Note: the PDK is modified. The flow below ran on ASAP7 with modified .lib files, in which the cells' delays, pin capacitances and power were randomly rescaled. The results are therefore not those of the original ASAP7. The other PDK files (.lef, .gds, wire RC) are unchanged.

File: config.mk
export PLATFORM = asap7
export DESIGN_NAME = adc_sample_packer
export DESIGN_NICKNAME = d
export VERILOG_FILES = /design/src/rtl/adc_sample_packer.sv
export SDC_FILE = /design/constraint.sdc
export NUM_CORES = 1
export LEC_CHECK = 0
export ABC_CLOCK_PERIOD_IN_PS = 540
export BC_NLDM_LIB_FILES = /design/modified/asap7sc7p5t_AO_RVT_FF_nldm_211120.lib /design/modified/asap7sc7p5t_INVBUF_RVT_FF_nldm_220122.lib /design/modified/asap7sc7p5t_OA_RVT_FF_nldm_211120.lib /design/modified/asap7sc7p5t_SIMPLE_RVT_FF_nldm_211120.lib /design/modified/asap7sc7p5t_SEQ_RVT_FF_nldm_220123.lib
export BUFFER_PORTS_ARGS = -buffer_cell BUFx2_ASAP7_75t_R
export CELL_PAD_IN_SITES_DETAIL_PLACEMENT = 2
export CELL_PAD_IN_SITES_GLOBAL_PLACEMENT = 2
export CORE_ASPECT_RATIO = 0.6
export CORE_MARGIN = 1
export CORE_UTILIZATION = 40
export CORNER = BC
export DETAILED_ROUTE_END_ITERATION = 8
export GPL_ROUTABILITY_DRIVEN = 0
export PLACE_DENSITY = 0.88
export SYNTH_ARGS = -nofsm -noshare
export SYNTH_HDL_FRONTEND = slang
export SYNTH_SLANG_ARGS = --single-unit
File: constraint.sdc
# times in ps, capacitances in fF
create_clock -name i_smp_clk_div -period 540 [get_ports i_smp_clk_div]
set_input_delay 0 -clock i_smp_clk_div [delete_from_list [all_inputs] [get_ports i_smp_clk_div]]
set_output_delay 0 -clock i_smp_clk_div [all_outputs]
set_load 1 [all_outputs]
File: src/rtl/adc_sample_packer.sv
// ADC sample packer: converts aligned ADC samples to signed 16 bit, pairs them into
// 32-bit words, frames fixed-length packets and buffers them toward a stream sink.
module adc_sample_packer #(
    parameter int ADC_BITS   = 14,
    parameter int OFFSET_BIN = 1,
    parameter int FIFO_DEPTH = 16,
    parameter int PKT_WORDS  = 256,
    parameter int SETTLE_CYC = 16
) (
    input  logic                i_smp_clk_div,
    input  logic                i_smp_rst_n,
    input  logic [ADC_BITS-1:0] i_smp_data,
    input  logic                i_smp_align_done,
    input  logic                i_smp_enable,
    output logic [31:0]         o_smp_tdata,
    output logic                o_smp_tvalid,
    output logic                o_smp_tlast,
    input  logic                i_smp_tready,
    output logic                o_smp_overflow,
    output logic [15:0]         o_smp_drop_cnt,
    output logic                o_smp_busy
);

    localparam int WC_W  = (PKT_WORDS > 1) ? $clog2(PKT_WORDS) : 1;
    localparam int ST_W  = $clog2(SETTLE_CYC + 1);
    localparam int PTR_W = $clog2(FIFO_DEPTH);
    localparam int CNT_W = $clog2(FIFO_DEPTH + 1);

    localparam logic [WC_W-1:0]  WC_LAST     = WC_W'(PKT_WORDS - 1);
    localparam logic [ST_W-1:0]  SETTLE_LAST = ST_W'(SETTLE_CYC - 1);
    localparam logic [CNT_W-1:0] CNT_WR_MAX  = CNT_W'(FIFO_DEPTH - 2);

    typedef enum logic [1:0] {
        ST_IDLE  = 2'd0,
        ST_ARM   = 2'd1,
        ST_RUN   = 2'd2,
        ST_ABORT = 2'd3
    } state_t;

    function automatic logic [15:0] f_to_s16(input logic [ADC_BITS-1:0] d);
        logic [ADC_BITS-1:0] s;
        s = d;
        if (OFFSET_BIN != 0) begin
            s[ADC_BITS-1] = ~d[ADC_BITS-1];
        end else begin
            s[ADC_BITS-1] = d[ADC_BITS-1];
        end
        return {{(16-ADC_BITS){s[ADC_BITS-1]}}, s};
    endfunction

    function automatic logic [15:0] f_sat_inc16(input logic [15:0] v);
        if (v == 16'hFFFF) begin
            return v;
        end else begin
            return v + 16'd1;
        end
    endfunction

    state_t            r_state;
    state_t            w_state_nxt;
    logic [ST_W-1:0]   r_settle;
    logic              r_phase;
    logic [15:0]       r_low;
    logic [WC_W-1:0]   r_wc;
    logic              r_stop;
    logic              r_overflow;
    logic [15:0]       r_drop_cnt;
    logic              r_busy;

    logic [PTR_W-1:0]  r_wr_ptr;
    logic [PTR_W-1:0]  r_rd_ptr;
    logic [CNT_W-1:0]  r_count;
    logic [32:0]       r_mem [FIFO_DEPTH];
    logic              r_tvalid;
    logic [31:0]       r_tdata;
    logic              r_tlast;

    logic [15:0]       w_s16;
    logic              w_arm_enter;
    logic              w_capture;
    logic              w_form;
    logic              w_last;
    logic              w_pad;
    logic              w_room;
    logic              w_fifo_wr;
    logic              w_drop;
    logic [32:0]       w_wr_entry;
    logic              w_pop;
    logic [CNT_W-1:0]  w_cnt_after_pop;
    logic [PTR_W-1:0]  w_rd_nxt;
    logic              w_head_vld;
    logic [32:0]       w_head;

    assign w_s16 = f_to_s16(i_smp_data);

    // FSM state register
    always_ff @(posedge i_smp_clk_div or negedge i_smp_rst_n) begin
        if (!i_smp_rst_n) begin
            r_state <= ST_IDLE;
        end else begin
            r_state <= w_state_nxt;
        end
    end

    // FSM next-state logic; align loss in RUN takes priority over a stop request
    always_comb begin
        w_state_nxt = r_state;
        case (r_state)
            ST_IDLE: begin
                if (i_smp_enable) begin
                    w_state_nxt = ST_ARM;
                end else begin
                    w_state_nxt = ST_IDLE;
                end
            end
            ST_ARM: begin
                if (!i_smp_enable) begin
                    w_state_nxt = ST_IDLE;
                end else if (i_smp_align_done && (r_settle == SETTLE_LAST)) begin
                    w_state_nxt = ST_RUN;
                end else begin
                    w_state_nxt = ST_ARM;
                end
            end
            ST_RUN: begin
                if (!i_smp_align_done) begin
                    w_state_nxt = ST_ABORT;
                end else if (r_phase && (r_wc == WC_LAST) && (r_stop || !i_smp_enable)) begin
                    w_state_nxt = ST_IDLE;
                end else begin
                    w_state_nxt = ST_RUN;
                end
            end
            ST_ABORT: begin
                w_state_nxt = ST_IDLE;
            end
            default: begin
                w_state_nxt = ST_IDLE;
            end
        endcase
    end

    // FSM output decode: capture, word formation and FIFO write selection
    always_comb begin
        w_arm_enter = (r_state == ST_IDLE) && i_smp_enable;
        w_capture   = (r_state == ST_RUN) && i_smp_align_done;
        w_form      = w_capture && r_phase;
        w_last      = (r_wc == WC_LAST);
        w_pad       = (r_state == ST_ABORT) && (r_wc != {WC_W{1'b0}});
        w_room      = (r_count <= CNT_WR_MAX);
        w_fifo_wr   = (w_form && w_room) || w_pad;
        w_drop      = w_form && !w_room;
        if (w_pad) begin
            w_wr_entry = {1'b1, 32'h0000_0000};
        end else begin
            w_wr_entry = {w_last, w_s16, r_low};
        end
    end

    // Settle counter, pair phase, held low half and word counter
    always_ff @(posedge i_smp_clk_div or negedge i_smp_rst_n) begin
        if (!i_smp_rst_n) begin
            r_settle <= {ST_W{1'b0}};
            r_phase  <= 1'b0;
            r_low    <= 16'h0000;
            r_wc     <= {WC_W{1'b0}};
        end else begin
            if (r_state == ST_ARM) begin
                r_settle <= i_smp_align_done ? (r_settle + ST_W'(1)) : {ST_W{1'b0}};
            end else begin
                r_settle <= {ST_W{1'b0}};
            end
            r_phase <= w_capture ? ~r_phase : 1'b0;
            if (w_capture && !r_phase) begin
                r_low <= w_s16;
            end
            // wc advances even on dropped words so packet boundaries stay time-aligned
            if (w_form) begin
                r_wc <= w_last ? {WC_W{1'b0}} : (r_wc + WC_W'(1));
            end else if (r_state != ST_RUN) begin
                r_wc <= {WC_W{1'b0}};
            end
        end
    end

    // Stop request latch, overflow/drop status and busy flag
    always_ff @(posedge i_smp_clk_div or negedge i_smp_rst_n) begin
        if (!i_smp_rst_n) begin
            r_stop     <= 1'b0;
            r_overflow <= 1'b0;
            r_drop_cnt <= 16'h0000;
            r_busy     <= 1'b0;
        end else begin
            if (r_state != ST_RUN) begin
                r_stop <= 1'b0;
            end else if (!i_smp_enable) begin
                r_stop <= 1'b1;
            end
            if (w_arm_enter) begin
                r_overflow <= 1'b0;
                r_drop_cnt <= 16'h0000;
            end else if (w_drop) begin
                r_overflow <= 1'b1;
                r_drop_cnt <= f_sat_inc16(r_drop_cnt);
            end
            r_busy <= (w_state_nxt != ST_IDLE);
        end
    end

    // FIFO pop and next-head selection; count includes the word held in the output register
    always_comb begin
        w_pop           = r_tvalid && i_smp_tready;
        w_cnt_after_pop = r_count - CNT_W'(w_pop);
        w_rd_nxt        = r_rd_ptr + PTR_W'(w_pop);
        if (w_cnt_after_pop != {CNT_W{1'b0}}) begin
            w_head_vld = 1'b1;
            w_head     = r_mem[w_rd_nxt];
        end else if (w_fifo_wr) begin
            w_head_vld = 1'b1;
            w_head     = w_wr_entry;
        end else begin
            w_head_vld = 1'b0;
            w_head     = 33'd0;
        end
    end

    // FIFO storage array
    always_ff @(posedge i_smp_clk_div) begin
        if (w_fifo_wr) begin
            r_mem[r_wr_ptr] <= w_wr_entry;
        end
    end

    // FIFO pointers, occupancy and registered first-word-fall-through output
    always_ff @(posedge i_smp_clk_div or negedge i_smp_rst_n) begin
        if (!i_smp_rst_n) begin
            r_wr_ptr <= {PTR_W{1'b0}};
            r_rd_ptr <= {PTR_W{1'b0}};
            r_count  <= {CNT_W{1'b0}};
            r_tvalid <= 1'b0;
            r_tdata  <= 32'h0000_0000;
            r_tlast  <= 1'b0;
        end else begin
            r_wr_ptr <= r_wr_ptr + PTR_W'(w_fifo_wr);
            r_rd_ptr <= w_rd_nxt;
            r_count  <= w_cnt_after_pop + CNT_W'(w_fifo_wr);
            r_tvalid <= w_head_vld;
            r_tdata  <= w_head[31:0];
            r_tlast  <= w_head[32];
        end
    end

    assign o_smp_tdata    = r_tdata;
    assign o_smp_tvalid   = r_tvalid;
    assign o_smp_tlast    = r_tlast;
    assign o_smp_overflow = r_overflow;
    assign o_smp_drop_cnt = r_drop_cnt;
    assign o_smp_busy     = r_busy;

endmodule

File: asap7_excerpts/config.mk
# Excerpt of asap7/config.mk
# A value set with ?= is a default, which the design's own settings replace.
export DONT_USE_CELLS          = *x1p*_ASAP7* *xp*_ASAP7*
export DONT_USE_CELLS          += SDF* ICG*
export IO_PLACER_H             ?= M4
export IO_PLACER_V             ?= M5
export PLACE_DENSITY ?= 0.60
export MIN_ROUTING_LAYER       ?= M2
export MIN_CLK_ROUTING_LAYER   ?= M4
export MAX_ROUTING_LAYER       ?= M7
File: asap7_excerpts/tech.lef
# Excerpt of asap7/lef/asap7_tech_1x_201209.lef
LAYER M1
  TYPE ROUTING ;
  DIRECTION VERTICAL ;
  PITCH 0.036 ;
  WIDTH 0.018 ;
END M1
LAYER M2
  TYPE ROUTING ;
  DIRECTION HORIZONTAL ;
  WIDTH 0.018 ;
  PITCH 0.045 0.036 ;
END M2
LAYER M3
  TYPE ROUTING ;
  DIRECTION VERTICAL ;
  PITCH 0.036 ;
  WIDTH 0.018 ;
END M3
LAYER M4
  TYPE ROUTING ;
  DIRECTION HORIZONTAL ;
  PITCH 0.048 ;
  WIDTH 0.024 ;
END M4
LAYER M5
  TYPE ROUTING ;
  DIRECTION VERTICAL ;
  PITCH 0.048 ;
  WIDTH 0.024 ;
END M5
LAYER M6
  TYPE ROUTING ;
  DIRECTION HORIZONTAL ;
  PITCH 0.064 ;
  WIDTH 0.032 ;
END M6
LAYER M7
  TYPE ROUTING ;
  DIRECTION VERTICAL ;
  PITCH 0.064 ;
  WIDTH 0.032 ;
  TYPE ROUTING ;
  DIRECTION VERTICAL ;
END M7
# Excerpt of asap7/lef/asap7sc7p5t_28_R_1x_220121a.lef
SITE asap7sc7p5t
  CLASS CORE ;
  SIZE 0.054 BY 0.270 ;
END asap7sc7p5t
File: asap7_excerpts/setRC.tcl
# Excerpt of asap7/setRC.tcl
# kohm/um and fF/um, for estimates until the routed wires are extracted.
set_layer_rc -layer M2 -resistance 4.62311E-02 -capacitance 1.84542E-01
set_layer_rc -layer M3 -resistance 3.63251E-02 -capacitance 1.53955E-01
set_layer_rc -layer M4 -resistance 2.03083E-02 -capacitance 1.89434E-01
set_layer_rc -layer M5 -resistance 1.93005E-02 -capacitance 1.71593E-01
set_layer_rc -layer M6 -resistance 1.18619E-02 -capacitance 1.76146E-01
set_layer_rc -layer M7 -resistance 1.25311E-02 -capacitance 1.47030E-01
set_wire_rc -signal -resistance 3.23151E-02 -capacitance 1.73323E-01
set_wire_rc -clock -resistance 5.13971E-02 -capacitance 1.44549E-01
File: asap7_excerpts/modified/cells.lib
/* modified .lib (not the original values) */
/* An excerpt, not the whole library; the values are the modified ones that the flow read. It holds,
   for a selection of cell families, the type with the most instances after synthesis of run 1. It
   also covers part of the worst setup path after synthesis of run 1. Some of that path's arcs have
   their delay table, with only the index points near the path's slews and loads. Of an arc's
   conditions, only those that set its delay on the path are kept. The other tables are samples, cut
   to their first index points. All files have the units and conditions of the first. Everything
   else is left out. */
/* /design/modified/asap7sc7p5t_AO_RVT_FF_nldm_211120.lib (modified) */
library (asap7sc7p5t_AO_RVT_FF_nldm_211120) {
  delay_model : table_lookup;
  capacitive_load_unit (1,ff);
  leakage_power_unit : "1pW";
  time_unit : "1ps";
  voltage_unit : "1V";
  nom_voltage : 0.77;
  lu_table_template (delay_template_7x7_x1) {
    variable_1 : input_net_transition;
    variable_2 : total_output_net_capacitance;
  }
  power_lut_template (power_template_7x7_x1) {
    variable_1 : input_transition_time;
    variable_2 : total_output_net_capacitance;
  }
  cell (AO21x1_ASAP7_75t_R) {
    area : 0.08748;
    leakage_power () {
      value : 65.6121;
    }
    pin (Y) {
      direction : output;
      function : "(A1 * A2) + (B)";
      timing () {
        related_pin : "A1";
        timing_sense : positive_unate;
        timing_type : combinational;
        cell_rise (delay_template_7x7_x1) {
          index_1 ("5, 10");
          index_2 ("0.72, 1.44");
          values ( \
            "14.7666, 17.4907", \
            "15.818, 18.5466" \
          );
        }
      }
      internal_power () {
        related_pin : "B";
        when : "(!A1 * !A2)";
        rise_power (power_template_7x7_x1) {
          index_1 ("5, 10, 20");
          index_2 ("0.72, 1.44");
          values ( \
            "0.0847028, 0.0886876", \
            "0.0806358, 0.0839147", \
            "0.0782544, 0.0812267" \
          );
        }
      }
    }
    pin (A1) {
      direction : input;
      capacitance : 0.564207;
    }
    pin (A2) {
      direction : input;
      capacitance : 0.577097;
    }
    pin (B) {
      direction : input;
      capacitance : 0.577361;
    }
  }
}
/* /design/modified/asap7sc7p5t_INVBUF_RVT_FF_nldm_220122.lib (modified) */
library (asap7sc7p5t_INVBUF_RVT_FF_nldm_211120) {
  lu_table_template (delay_template_7x7_x1) {
    variable_1 : input_net_transition;
    variable_2 : total_output_net_capacitance;
  }
  cell (BUFx2_ASAP7_75t_R) {
    area : 0.0729;
    leakage_power () {
      value : 76.5412;
    }
    pin (Y) {
      direction : output;
      function : "A";
      timing () {
        related_pin : "A";
        timing_sense : positive_unate;
        timing_type : combinational;
        cell_rise (delay_template_7x7_x1) {
          index_1 ("5, 10");
          index_2 ("1.44, 2.88");
          values ( \
            "8.59811, 10.1477", \
            "9.63125, 11.1769" \
          );
        }
      }
    }
    pin (A) {
      direction : input;
      capacitance : 0.513567;
    }
  }
  cell (INVx1_ASAP7_75t_R) {
    area : 0.04374;
    leakage_power () {
      value : 36.5301;
    }
    pin (Y) {
      direction : output;
      function : "!A";
      timing () {
        related_pin : "A";
        timing_sense : negative_unate;
        timing_type : combinational;
        cell_rise (delay_template_7x7_x1) {
          index_1 ("5, 10, 20");
          index_2 ("0.72, 1.44, 2.88");
          values ( \
            "3.39772, 4.68966, 7.21948", \
            "4.36463, 5.78979, 8.30821", \
            "5.73298, 7.62604, 10.609" \
          );
        }
      }
    }
    pin (A) {
      direction : input;
      capacitance : 0.519624;
    }
  }
}
/* /design/modified/asap7sc7p5t_OA_RVT_FF_nldm_211120.lib (modified) */
library (asap7sc7p5t_OA_RVT_FF_nldm_211120) {
  lu_table_template (delay_template_7x7_x1) {
    variable_1 : input_net_transition;
    variable_2 : total_output_net_capacitance;
  }
  cell (OA211x2_ASAP7_75t_R) {
    area : 0.11664;
    leakage_power () {
      value : 126.35;
    }
    pin (Y) {
      direction : output;
      function : "(A1 * B * C) + (A2 * B * C)";
      timing () {
        related_pin : "A1";
        timing_sense : positive_unate;
        timing_type : combinational;
        cell_rise (delay_template_7x7_x1) {
          index_1 ("5, 10, 20");
          index_2 ("1.44, 2.88");
          values ( \
            "19.7462, 22.6884", \
            "21.1943, 24.0389", \
            "23.9823, 26.896" \
          );
        }
      }
    }
    pin (A1) {
      direction : input;
      capacitance : 0.449168;
    }
    pin (A2) {
      direction : input;
      capacitance : 0.473448;
    }
    pin (B) {
      direction : input;
      capacitance : 0.362724;
    }
    pin (C) {
      direction : input;
      capacitance : 0.371227;
    }
  }
}
/* /design/modified/asap7sc7p5t_SIMPLE_RVT_FF_nldm_211120.lib (modified) */
library (asap7sc7p5t_SIMPLE_RVT_FF_nldm_250407) {
  lu_table_template (delay_template_7x7) {
    variable_1 : input_net_transition;
    variable_2 : total_output_net_capacitance;
  }
  power_lut_template (power_template_7x7) {
    variable_1 : input_transition_time;
    variable_2 : total_output_net_capacitance;
  }
  cell (AND3x1_ASAP7_75t_R) {
    area : 0.08748;
    cell_leakage_power : 93.4993;
    leakage_power () {
      value : 93.4993;
    }
    pin (Y) {
      direction : output;
      function : "(A * B * C)";
      timing () {
        related_pin : "A";
        timing_sense : positive_unate;
        timing_type : combinational;
        cell_rise (delay_template_7x7) {
          index_1 ("5, 10, 20");
          index_2 ("0.72, 1.44, 2.88");
          values ( \
            "13.1482, 15.2851, 18.934", \
            "14.1964, 16.3214, 19.9647", \
            "16.2742, 18.4104, 22.0651" \
          );
        }
      }
    }
    pin (A) {
      direction : input;
      capacitance : 0.731721;
    }
    pin (B) {
      direction : input;
      capacitance : 0.685941;
    }
    pin (C) {
      direction : input;
      capacitance : 0.722867;
    }
  }
  cell (NAND2x1_ASAP7_75t_R) {
    area : 0.08748;
    cell_leakage_power : 71.5623;
    leakage_power () {
      value : 71.5623;
    }
    pin (Y) {
      direction : output;
      function : "(!A) + (!B)";
      timing () {
        related_pin : "A";
        timing_sense : negative_unate;
        timing_type : combinational;
        cell_rise (delay_template_7x7) {
          index_1 ("5, 10");
          index_2 ("0.72, 1.44, 2.88");
          values ( \
            "6.35905, 8.0009, 11.1924", \
            "7.70306, 9.35472, 12.568" \
          );
        }
      }
    }
    pin (A) {
      direction : input;
      capacitance : 1.02503;
    }
    pin (B) {
      direction : input;
      capacitance : 1.02652;
    }
  }
  cell (NOR2x1_ASAP7_75t_R) {
    area : 0.08748;
    cell_leakage_power : 41.2856;
    leakage_power () {
      value : 41.2856;
    }
    pin (Y) {
      direction : output;
      function : "(!A * !B)";
      timing () {
        related_pin : "B";
        timing_sense : negative_unate;
        timing_type : combinational;
        cell_rise (delay_template_7x7) {
          index_1 ("10, 20");
          index_2 ("0.72, 1.44, 2.88");
          values ( \
            "7.57127, 9.713, 13.6431", \
            "9.39231, 12.2596, 16.8595" \
          );
        }
      }
      internal_power () {
        related_pin : "B";
        rise_power (power_template_7x7) {
          index_1 ("5, 10, 20");
          index_2 ("0.72, 1.44, 2.88");
          values ( \
            "0.54781, 0.56047, 0.570652", \
            "0.533735, 0.544234, 0.55807", \
            "0.531248, 0.536575, 0.545398" \
          );
        }
      }
    }
    pin (A) {
      direction : input;
      capacitance : 1.01318;
    }
    pin (B) {
      direction : input;
      capacitance : 1.0269;
    }
  }
  cell (OR3x1_ASAP7_75t_R) {
    area : 0.08748;
    cell_leakage_power : 107.026;
    leakage_power () {
      value : 107.026;
    }
    pin (Y) {
      direction : output;
      function : "(A) + (B) + (C)";
      timing () {
        related_pin : "C";
        timing_sense : positive_unate;
        timing_type : combinational;
        cell_fall (delay_template_7x7) {
          index_1 ("10, 20, 40");
          index_2 ("0.72, 1.44, 2.88, 5.76");
          values ( \
            "23.3147, 26.2144, 31.0262, 39.3729", \
            "25.2388, 28.1251, 32.9392, 41.2931", \
            "28.1215, 31.1031, 36.0562, 44.5282" \
          );
        }
      }
    }
    pin (A) {
      direction : input;
      capacitance : 0.529493;
    }
    pin (B) {
      direction : input;
      capacitance : 0.496681;
    }
    pin (C) {
      direction : input;
      capacitance : 0.523477;
    }
  }
  cell (OR4x1_ASAP7_75t_R) {
    area : 0.10206;
    pin (Y) {
      direction : output;
      function : "(A) + (B) + (C) + (D)";
      timing () {
        related_pin : "D";
        timing_sense : positive_unate;
        timing_type : combinational;
        cell_fall (delay_template_7x7) {
          index_1 ("5, 10, 20");
          index_2 ("1.44, 2.88, 5.76, 11.52");
          values ( \
            "32.0413, 37.3602, 46.3138, 62.2671", \
            "32.9372, 38.2505, 47.2034, 63.1559", \
            "34.6482, 39.9612, 48.8978, 64.8682" \
          );
        }
      }
    }
    pin (A) {
      direction : input;
      capacitance : 0.532113;
    }
    pin (B) {
      direction : input;
      capacitance : 0.497052;
    }
    pin (C) {
      direction : input;
      capacitance : 0.495991;
    }
    pin (D) {
      direction : input;
      capacitance : 0.510659;
    }
  }
  cell (TIEHIx1_ASAP7_75t_R) {
    area : 0.04374;
    cell_leakage_power : 0.691877;
    leakage_power () {
      value : 0.691877;
    }
    pin (H) {
      direction : output;
      function : "1";
    }
  }
  cell (XNOR2x1_ASAP7_75t_R) {
    area : 0.17496;
    pin (Y) {
      direction : output;
      function : "(A * B) + (!A * !B)";
      timing () {
        related_pin : "B";
        timing_sense : positive_unate;
        timing_type : combinational;
        when : "A";
        cell_fall (delay_template_7x7) {
          index_1 ("5, 10");
          index_2 ("0.72, 1.44");
          values ( \
            "14.5902, 16.5767", \
            "16.5037, 18.4801" \
          );
        }
      }
    }
    pin (A) {
      direction : input;
      capacitance : 1.34498;
    }
    pin (B) {
      direction : input;
      capacitance : 1.35939;
    }
  }
  cell (XNOR2x2_ASAP7_75t_R) {
    area : 0.16038;
    cell_leakage_power : 135.841;
    leakage_power () {
      value : 135.841;
    }
    pin (Y) {
      direction : output;
      function : "(A * B) + (!A * !B)";
    }
    pin (A) {
      direction : input;
      capacitance : 0.865792;
    }
    pin (B) {
      direction : input;
      capacitance : 0.811472;
    }
  }
}
/* /design/modified/asap7sc7p5t_SEQ_RVT_FF_nldm_220123.lib (modified) */
library (asap7sc7p5t_SEQ_RVT_FF_nldm_220123) {
  lu_table_template (delay_template_7x7) {
    variable_1 : input_net_transition;
    variable_2 : total_output_net_capacitance;
  }
  power_lut_template (passive_power_template_7x1) {
    variable_1 : input_transition_time;
  }
  cell (DFFASRHQNx1_ASAP7_75t_R) {
    area : 0.37908;
    pin (QN) {
      direction : output;
      function : "IQN";
      timing () {
        related_pin : "CLK";
        timing_sense : non_unate;
        timing_type : rising_edge;
        cell_fall (delay_template_7x7) {
          index_1 ("5, 10, 20");
          index_2 ("1.44, 2.88, 5.76");
          values ( \
            "32.757, 37.8728, 45.6758", \
            "34.0021, 39.1185, 46.9192", \
            "36.2669, 41.3903, 49.1913" \
          );
        }
      }
    }
    pin (CLK) {
      direction : input;
      capacitance : 0.56353;
    }
    pin (D) {
      direction : input;
      capacitance : 0.69824;
    }
    pin (RESETN) {
      direction : input;
      capacitance : 0.899258;
    }
    pin (SETN) {
      direction : input;
      capacitance : 1.3042;
    }
    ff (IQN,IQNN) {
      clear : "!SETN";
      clocked_on : "CLK";
      next_state : "!D";
      preset : "!RESETN";
    }
  }
  cell (DFFHQNx1_ASAP7_75t_R) {
    area : 0.2916;
    leakage_power () {
      value : 183.852;
    }
    pin (QN) {
      direction : output;
      function : "IQN";
    }
    pin (CLK) {
      direction : input;
      capacitance : 0.584651;
      internal_power () {
        when : "(!D * !QN)";
        fall_power (passive_power_template_7x1) {
          index_1 ("5, 10, 20");
          values ( \
            "0.379568, 0.376504, 0.373777" \
          );
        }
      }
    }
    pin (D) {
      direction : input;
      capacitance : 0.695912;
    }
    ff (IQN,IQNN) {
      clocked_on : "CLK";
      next_state : "!D";
    }
  }
}
Results with the modified .lib:
== Use of the excerpt's cells after synthesis of run 1 ==
{| class="wikitable"
|+ Instances and area
! cell !! number !! area of all instances (µm²)
|-
| AO21x1 || 579 || 50.651
|-
| NOR2x1 || 515 || 45.052
|-
| DFFHQNx1 || 464 || 135.302
|-
| BUFx2 || 256 || 18.662
|-
| NAND2x1 || 158 || 13.822
|-
| AND3x1 || 124 || 10.848
|-
| INVx1 || 120 || 5.249
|-
| OA211x2 || 97 || 11.314
|-
| DFFASRHQNx1 || 92 || 34.875
|-
| OR3x1 || 79 || 6.911
|-
| OR4x1 || 25 || 2.552
|-
| XNOR2x2 || 15 || 2.406
|-
| XNOR2x1 || 1 || 0.175
|-
| TIEHIx1 || 1 || 0.044
|-
| types not in the excerpt (17) || 286 || 35.123
|-
| total || 2812 || 372.986
|}

== Slew, load and delay along the worst setup path after synthesis of run 1 ==
No wires, ideal clock.

* Path kind: flip-flop to flip-flop
* Clock arrival at the launching flip-flop: 0.0 ps

{| class="wikitable"
|+ Arcs
! cell !! arc !! transitions !! input slew (ps) !! load (fF) !! cell delay (ps)
|-
| DFFASRHQNx1 || CLK->QN || rise->fall || 0.0 || 2.66 || 35.8
|-
| OR5x1 || E->Y || fall->fall || 20.8 || 2.97 || 48.0
|-
| OR5x1 || E->Y || fall->fall || 26.0 || 1.77 || 43.9
|-
| OR4x1 || D->Y || fall->fall || 19.3 || 3.14 || 40.6
|-
| OR3x1 || C->Y || fall->fall || 24.8 || 1.56 || 29.2
|-
| OR2x2 || B->Y || fall->fall || 14.6 || 1.36 || 21.4
|-
| XNOR2x1 || B->Y || fall->fall || 9.0 || 1.03 || 17.0
|-
| NOR2x1 || B->Y || fall->rise || 12.0 || 0.70 || 7.9
|}

* Data arrival time: 243.9 ps
* Required time: 527.9 ps
* Slack: 284.0 ps

Results with the modified .lib:
==> out/summary.md, run 1 <==
- **result of the run** complete, no violations
- **total power** 3.07 mW
- **antenna diode count** 0
- **share of the core filled with cells** 42.8%
- **capture instance of the worst register-to-register path** o_smp_tdata[23]
- **maximum clock rate** 2610 MHz
- **pre-CTS WS** 167 ps
- **Layout Cells excl Fill** 3125
- **cell-by-cell listing of the critical path** INVx1 > AO21x2 > BUFx6f > AO21x1 > AO21x1 > OA211x2 > NOR2x1 > AO221x1
- **element type at the critical path start** register
- **async set-reset flop share out of synthesis** 16.5%
- **number of iterations in the first detailed-routing pass** 4
- **clock latency reported for the late side of the worst-skew pair** 53 ps
- **Comb power frac** 38.9%
- **clock buffers created by TritonCTS** 30
- **Post-CTS Hold Buffers** 92
- **input/output buffers** 70
- **Internal Power** 1.61 mW
- **final setup slack of the worst path** 157 ps
- **crit-path max cell delay** 59 ps
- **area after detailed placement** 375 µm²
- **ratio of total power to cell area** 7780 nW/µm²
- **count of final setup violators** 0
- **relative contribution of the clock network to total power** 32.6%
- **pin count of the biggest net entering global routing** 117
- **class of the most critical hold timing path** input port to register
- **category of cells accounting for the largest share of critical-path delay** compound AO/OA/AOI/OAI gates
- **hold_ws** 4.64 ps
- **R2R setup slack** 157 ps
- **routed length per placed instance** 3.39 µm
- **Reg area** 170 µm²
- **share of layout cells above drive strength 1** 18.9%
- **time the worst path needs with I/O delays and setup** 383 ps
- **ratio of routed vias to standard cells** 8.70
- **DR iter-0 viols** 730
- **proportion of power drawn by flip-flops and latches** 28.4%
- **worst reg-to-reg path cell count** 8
- **post-synthesis average cell area** 0.133 µm²
- **total track usage** 11.6%
- **Data arrival, critical path** 419 ps
- **Area Overhead vs Synth** 6.02%
- **area share of the largest cell type after synthesis** 36.3%
- **pins over their slew limit** 0
- **Hold Path Stages** 6
- **DPL Wire Length** 6360 µm
- **wire length of the first global-routing pass** 15500 µm
- **terminating pin of the worst hold path** r_low[5]
- **unrepaired setup endpoints after global routing** no
- **TritonCTS clock tree** done
- **final number of hold-violating endpoints** 0
- **clock-pin slew on the worst setup and hold paths** 11 ps
- **worst clock skew on the final layout** 7.17 ps
- **Clk Tree Root Cell** BUFx8
- **buffer and inverter count on the worst path** 2
- **slowest cell on the critical path** AO21x1
- **number of distinct library cell variants in the gate-level netlist after synthesis** 31
- **length of routed wiring on M2** 4370 µm
- **leading post-synthesis cells by cell area** DFFHQNx1 (36%), AO21x1 (14%), NOR2x1 (12%)
- **min-delay src** i_smp_data[5]
- **leakage power of the design** 257 nW
- **worst relative slew slack** 7.12%
- **number of vias after detailed routing** 27202
- **number of placement rows** 87
- **cell area after synthesis** 373 µm²
- **Max-cap violations** 0
- **most common library cells after synthesis** AO21x1 (579), NOR2x1 (515), DFFHQNx1 (464)
- **data required time of the worst path** 576 ps
- **standard cell core area** 925 µm²
- **M4 layer wire length in the routed design** 1280 µm
- **filler instances** 5310
- **share of the clock period used by the worst path** 70.9%
- **placed instance count** 2976
- **post-synthesis cell count** 2812
- **highest fanout seen on the critical path** 98
- **most prevalent standard cell on the critical path** AO21x1
- **height of the chip** 25.7 µm
- **via count of the first global-routing pass** 25331
- **count of cells resized by post-cts repair** 0
- **endpoint kind of the worst setup timing path** register
- **startpoint of the worst-slack reg-to-reg timing path** o_smp_tvalid
- **Detail Route Antenna Nets** 0
- **Worst Tran Pin Value** 297 ps
- **Setup Total Neg Slack** 0 ps
- **leftover overflow at the end of global routing** 0
- **DRC violations left** 0
- **Yosys warning total** 1
- **number of buffers inserted to repair setup after CTS** 0
- **Yosys reg bits** 556
- **library cell with the largest summed area after synthesis** DFFHQNx1
- **final cell area excluding filler cells** 395 µm²
- **count of boundary I/O pins** 71
- **critical path type** register to register
- **clock net sink count** 556
- **area of the die** 1060 µm²
- **worst vdd ir** 4.30 mV
- **clock tree buffer depth** 3
- **width of the die** 41.4 µm
- **Total Nets Final** 2902
- **starting utilization of the core area** 40.3%
- **final routed wirelength across all metal layers** 10600 µm
- **most frequent cell after synthesis** AO21x1
- **net switching component of the power** 1.46 mW
- **number of H-tree branching levels** 1
- **area of combinational cells with multiple inputs** 179 µm²
- **sequential area share after synthesis** 45.6%
- **Net Sw Frac** 47.6%
- **M3 WL post-DR** 4770 µm
- **dominant register cell in the synthesized netlist** DFFHQNx1
[sequential cells by signal (all words and copies together), names as in the netlist]
signal	count
r_wc	8
r_rd_ptr	4
o_smp_tdata	28
o_smp_tvalid	1
r_state	2
o_smp_tlast	1
r_settle	5
r_mem	464
r_stop	1
r_phase	1
r_count	5
o_smp_overflow	1
o_smp_drop_cnt	16
r_low	14
r_wr_ptr	4
o_smp_busy	1
[power groups by stage]
stage	logic [mW]	clock network, mW	registers (mW)
6_report	1.20	1.00	0.873
5_1_grt	1.24	1.05	0.876
4_1_cts	1.18	1.00	0.878
3_5_place_dp	1.17	0	0.898
3_3_place_gp	1.15	0	0.899
2_1_floorplan	0.918	0	0.874
[kinds of logic after synthesis]
group,synth area share [%]
xor gates and xnor gates,0.907
DFF,45.6
AOI/OAI and AO/OA,23.7
and+or+nand+nor,23.3
other,0.0117
buffers and inverters,6.41
[cells in the final DEF, fill, tap and decap left out, drive strengths merged, types with 16 or more instances in the layout]
master / n
DFFHQN: 464
AO33: 20
AND3: 124
AND2: 48
OR4: 25
OA222: 19
XNOR2: 16
OA211: 97
AO21: 579
OA21: 60
DFFASRHQN: 92
BUF: 245
INV: 133
NOR2: 515
AOI21: 25
AO32: 22
NAND2: 158
OR3: 79
TIEHI: 92
AOI211: 36
[cell type report]
class | instances | share of cell area (%)
multi-input combinational | 1879 | 45.4
sequential | 556 | 43.0
timing repair buffer | 204 | 4.21
clock inverter | 15 | 0.487
inverter | 120 | 1.33
clock buffer | 41 | 2.94
tap | 218 | 1.61
tie | 92 | 1.02
[worst register-to-register path: cells and delay by family (launching register included)]
| kind | cells | stage delay [ps] |
|---|---|---|
| AO/OA/AOI/OAI | 5 | 280 |
| buffers and inverters | 2 | 39 |
| flip-flops | 1 | 39 |
| AND/OR/NAND/NOR | 1 | 9 |
[per-layer routing]
layer,up-vias,track usage (%)
M1,9630,-
M2,15624,30.3
M3,1769,22.0
M4,177,2.97
M5,2,1.34
M6,0,0
M7,-,0
[how the worst max path moves through the flow]
stage                      start                 end  slack, ps  cells after the start
2_1_floorplan  o_smp_drop_cnt[0]  o_smp_drop_cnt[12]        284                      7
3_3_place_gp        o_smp_tvalid      o_smp_tdata[9]        174                      8
3_5_place_dp        o_smp_tvalid     o_smp_tdata[16]        167                      8
4_1_cts             o_smp_tvalid     o_smp_tdata[16]        164                      8
5_1_grt               r_state[1]        r_mem[3][28]        170                      9
6_report            o_smp_tvalid     o_smp_tdata[23]        157                      8
No activity file was read; power rests on OpenSTA's default activity.
==> run 2, diff against run 1 <==
==> config.mk (replaced) <==
export PLATFORM = asap7
export DESIGN_NAME = adc_sample_packer
export DESIGN_NICKNAME = d
export VERILOG_FILES = /design/src/rtl/adc_sample_packer.sv
export SDC_FILE = /design/constraint.sdc
export NUM_CORES = 1
export LEC_CHECK = 0
export ABC_AREA = 1
export ABC_CLOCK_PERIOD_IN_PS = 334
export BC_NLDM_LIB_FILES = /design/modified/asap7sc7p5t_AO_RVT_FF_nldm_211120.lib /design/modified/asap7sc7p5t_INVBUF_RVT_FF_nldm_220122.lib /design/modified/asap7sc7p5t_OA_RVT_FF_nldm_211120.lib /design/modified/asap7sc7p5t_SIMPLE_RVT_FF_nldm_211120.lib /design/modified/asap7sc7p5t_SEQ_RVT_FF_nldm_220123.lib
export BUFFER_PORTS_ARGS = -buffer_cell BUFx2_ASAP7_75t_R
export CELL_PAD_IN_SITES_DETAIL_PLACEMENT = 2
export CELL_PAD_IN_SITES_GLOBAL_PLACEMENT = 2
export CORE_ASPECT_RATIO = 0.6
export CORE_MARGIN = 1
export CORE_UTILIZATION = 39
export CORNER = BC
export DETAILED_ROUTE_END_ITERATION = 8
export GPL_ROUTABILITY_DRIVEN = 0
export PLACE_DENSITY = 0.9
export SYNTH_ARGS = -nofsm -noshare
export SYNTH_HDL_FRONTEND = slang
export SYNTH_SLANG_ARGS = --single-unit
==> constraint.sdc (replaced) <==
# times in ps, capacitances in fF
create_clock -name i_smp_clk_div -period 334 [get_ports i_smp_clk_div]
set_input_delay 0 -clock i_smp_clk_div [delete_from_list [all_inputs] [get_ports i_smp_clk_div]]
set_output_delay 0 -clock i_smp_clk_div [all_outputs]
set_load 1 [all_outputs]
Results with the modified .lib:
==> run 2 against run 1 <==
Worst setup slack lost 110 ps. Maximum frequency grew 35%. Global-route usage barely moved. Largest power group unchanged. Largest cell class unchanged. Sequential power increased by 56%. Die area rose by 44%. Wire length increased by 41%. Critical endpoint is now r_mem[15][25]. Count of clock-buffer cells in the layout rose by 4.
==> out/summary.md, run 2 <==
- **result of the run** complete, no violations
- **endpoint kind of the worst setup timing path** register
- **Worst Tran Pin Value** 219 ps, -77.9 ps
- **standard cell core area** 1350 µm², +46%
- **worst vdd ir** 11.2 mV, +160%
- **clock latency reported for the late side of the worst-skew pair** 51 ps, -2 ps
- **input/output buffers** 70, unchanged
- **ratio of routed vias to standard cells** 7.93, -8.9%
- **data required time of the worst path** 375 ps, -201 ps
- **final routed wirelength across all metal layers** 15000 µm, +41%
- **Yosys reg bits** 556, unchanged
- **share of the clock period used by the worst path** 84.7%, +14 points
- **class of the most critical hold timing path** input port to register
- **number of H-tree branching levels** 1, unchanged
- **worst relative slew slack** 31.5%, +24 points
- **clock net sink count** 556, unchanged
- **DRC violations left** 0, unchanged
- **routed length per placed instance** 3.20 µm, -5.7%
- **worst clock skew on the final layout** 8.52 ps, +1.36 ps
- **cell area after synthesis** 535 µm², +43%
- **leading post-synthesis cells by cell area** NAND2x1 (26%), DFFHQNx1 (25%), NAND3x1 (24%)
- **leakage power of the design** 379 nW, +48%
- **DR iter-0 viols** 553, -24%
- **starting utilization of the core area** 39.5%, -0.81 points
- **number of vias after detailed routing** 37045, +36%
- **Clk Tree Root Cell** BUFx16f
- **via count of the first global-routing pass** 35255, +39%
- **Yosys warning total** 1, unchanged
- **library cell with the largest summed area after synthesis** NAND2x1
- **unrepaired setup endpoints after global routing** no
- **area share of the largest cell type after synthesis** 26.1%, -10 points
- **number of flip-flops in the largest register** 464, unchanged
- **dominant register cell in the synthesized netlist** DFFHQNx1
- **Data arrival, critical path** 324 ps, -95 ps
- **time the worst path needs with I/O delays and setup** 283 ps, -100 ps
- **post-synthesis average cell area** 0.125 µm², -5.6%
- **TritonCTS clock tree** done
- **most common library cells after synthesis** NAND2x1 (1593), NAND3x1 (808), INVx1 (599)
- **pin count of the biggest net entering global routing** 59, -50%
- **number of distinct library cell variants in the gate-level netlist after synthesis** 34, +9.7%
- **antenna diode count** 0, unchanged
- **final number of hold-violating endpoints** 0, unchanged
- **count of final setup violators** 0, unchanged
- **leftover overflow at the end of global routing** 0, unchanged
- **top register by number of flip-flops** r_mem
- **pins over their slew limit** 0, unchanged
- **number of placement rows** 105, +21%
- **maximum clock rate** 3540 MHz, +35%
- **number of iterations in the first detailed-routing pass** 5, +1
- **most common cell after layout, fill and taps aside** NAND2x1
- **element type at the critical path start** register
- **Setup Total Neg Slack** 0 ps, unchanged
- **highest-count cells in the layout ignoring fill and taps** NAND2x1 (1589), NAND3x1 (807), INVx1 (598)
- **highest fanout seen on the critical path** 40, -59%
- **Total Nets Final** 4401, +52%
- **clock tree buffer depth** 3, unchanged
- **number of buffers inserted to repair setup after CTS** 0, unchanged
- **wire length of the first global-routing pass** 21800 µm, +41%
- **height of the chip** 30.7 µm, +20%
- **most frequent cell after synthesis** NAND2x1
- **ratio of total power to cell area** 10700 nW/µm², +38%
- **critical path type** register to register
- **area of the die** 1530 µm², +44%
- **count of boundary I/O pins** 71, unchanged
- **sequential area share after synthesis** 31.8%, -14 points
- **total power** 6.05 mW, +97%
- **Detail Route Antenna Nets** 0, unchanged
- **clock-pin slew on the worst setup and hold paths** 15 ps, +4 ps
- **total track usage** 11.5%, -0.046 points
- **filler instances** 7891, +49%
- **post-synthesis cell count** 4271, +52%
- **Area Overhead vs Synth** 5.70%
- **async set-reset flop share out of synthesis** 16.5%, unchanged
- **Max-cap violations** 0, unchanged
- **width of the die** 49.8 µm, +20%
- **DPL Wire Length** 8970 µm, +41%
- **share of layout cells above drive strength 1** 10.0%, -8.9 points
- **clock buffers created by TritonCTS** 31, +3.3%
run 2: changes by cell type after synthesis, sizes merged, moves of 24 or more:
cell / before / now
OR4: 25 / 1
AO21: 579 / 25
AND2: 48 / 21
NAND2: 158 / 1599
OR3: 79 / 0
OAI21: 3 / 246
BUF: 256 / 319
OA211: 97 / 0
AOI211: 36 / 0
NOR2: 515 / 23
NAND3: 0 / 808
INV: 120 / 616
AND3: 124 / 14
OA21: 60 / 3
run 2: worst max-delay path: stages (launching register included):
cell         delay [ps]
DFFASRHQNx1          46
NOR2x2               18
INVx2                 9
NOR2x2               17
NAND2x2              14
NAND2x2              14
AND2x4               20
NAND2x2              17
BUFx6f               20
BUFx6f               17
OAI21x1              17
NAND2x1              12
run 2: area by class of cell:
type	count	area (µm²)	area share, %
multi-input combinational	2779	313	55.3
sequential	556	170	30.1
inverter	616	27.3	4.82
timing repair buffer	306	26.4	4.66
clock buffer	45	15.7	2.77
tap	263	7.67	1.36
tie	92	4.02	0.712
clock inverter	13	1.68	0.297
run 2: what timing repair did:
action                                  in CTS  in global routing
gates resized for setup                      0                  0
hold buffers                               110                  0
hold endpoints to repair                   215                  0
endpoints found under the setup margin       0                  0
run 2: cell families after synthesis:
group	synth area share (%)
other	0.00818
buffers and inverters	9.84
XOR/XNOR	0.542
AND/OR/NAND/NOR	51.6
AO/OA/AOI/OAI	6.17
flip-flops	31.8
run 2: through the flow:
| stage | hold WS (ps) | setup slack, ps | instance area, µm² | util, % | instances |
|---|---|---|---|---|---|
| 2_1_floorplan | -13.7 | 139 | 539 | - | 4362 |
| 3_3_place_gp | 10.4 | 69.6 | 540 | 39.9 | 4502 |
| 3_5_place_dp | 10.7 | 68.5 | 540 | 39.9 | 4502 |
| 4_1_cts | 0.345 | 66.7 | 565 | 41.8 | 4670 |
| 5_1_grt | 2.04 | 41.9 | 565 | 41.8 | 4670 |
| 6_report | 5.46 | 51.2 | 565 | 41.8 | 4670 |
run 2: path summary, 6_finish.rpt:
| kind | from | endpoint | slack, ps | cells after the start |
|---|---|---|---|---|
| hold reg to reg | r_mem[11][5] | r_mem[11][5] | 33 | 3 |
| max in group asynchronous | i_smp_rst_n | o_smp_tdata[25] | 262 | 9 |
| min in group asynchronous | i_smp_rst_n | o_smp_tlast | 8 | 8 |
| hold / removal | i_smp_data[13] | r_low[13] | 5 | 8 |
| setup / recovery | r_state[1] | r_mem[15][25] | 51 | 11 |
| setup reg to reg | r_state[1] | r_mem[15][25] | 51 | 11 |
run 2: per-layer routing:
metal / up-vias / wire length, µm / track usage, %
M5: 2 / 195 / 0.942
M4: 151 / 1440 / 2.20
M6: 0 / 0 / 0
M3: 1947 / 7120 / 23.2
M1: 13167 / - / -
M2: 21778 / 6200 / 29.6
M7: - / 0 / 0
run 2: where the power goes:
| part | total [mW] | internal, mW | switching [mW] | leakage [nW] |
|---|---|---|---|---|
| Clock | 1.92 | 0.881 | 1.04 | 15.3 |
| Sequential | 1.36 | 1.31 | 0.0533 | 105 |
| Combinational | 2.76 | 0.556 | 2.21 | 259 |
| Total | 6.05 | 2.75 | 3.30 | 379 |
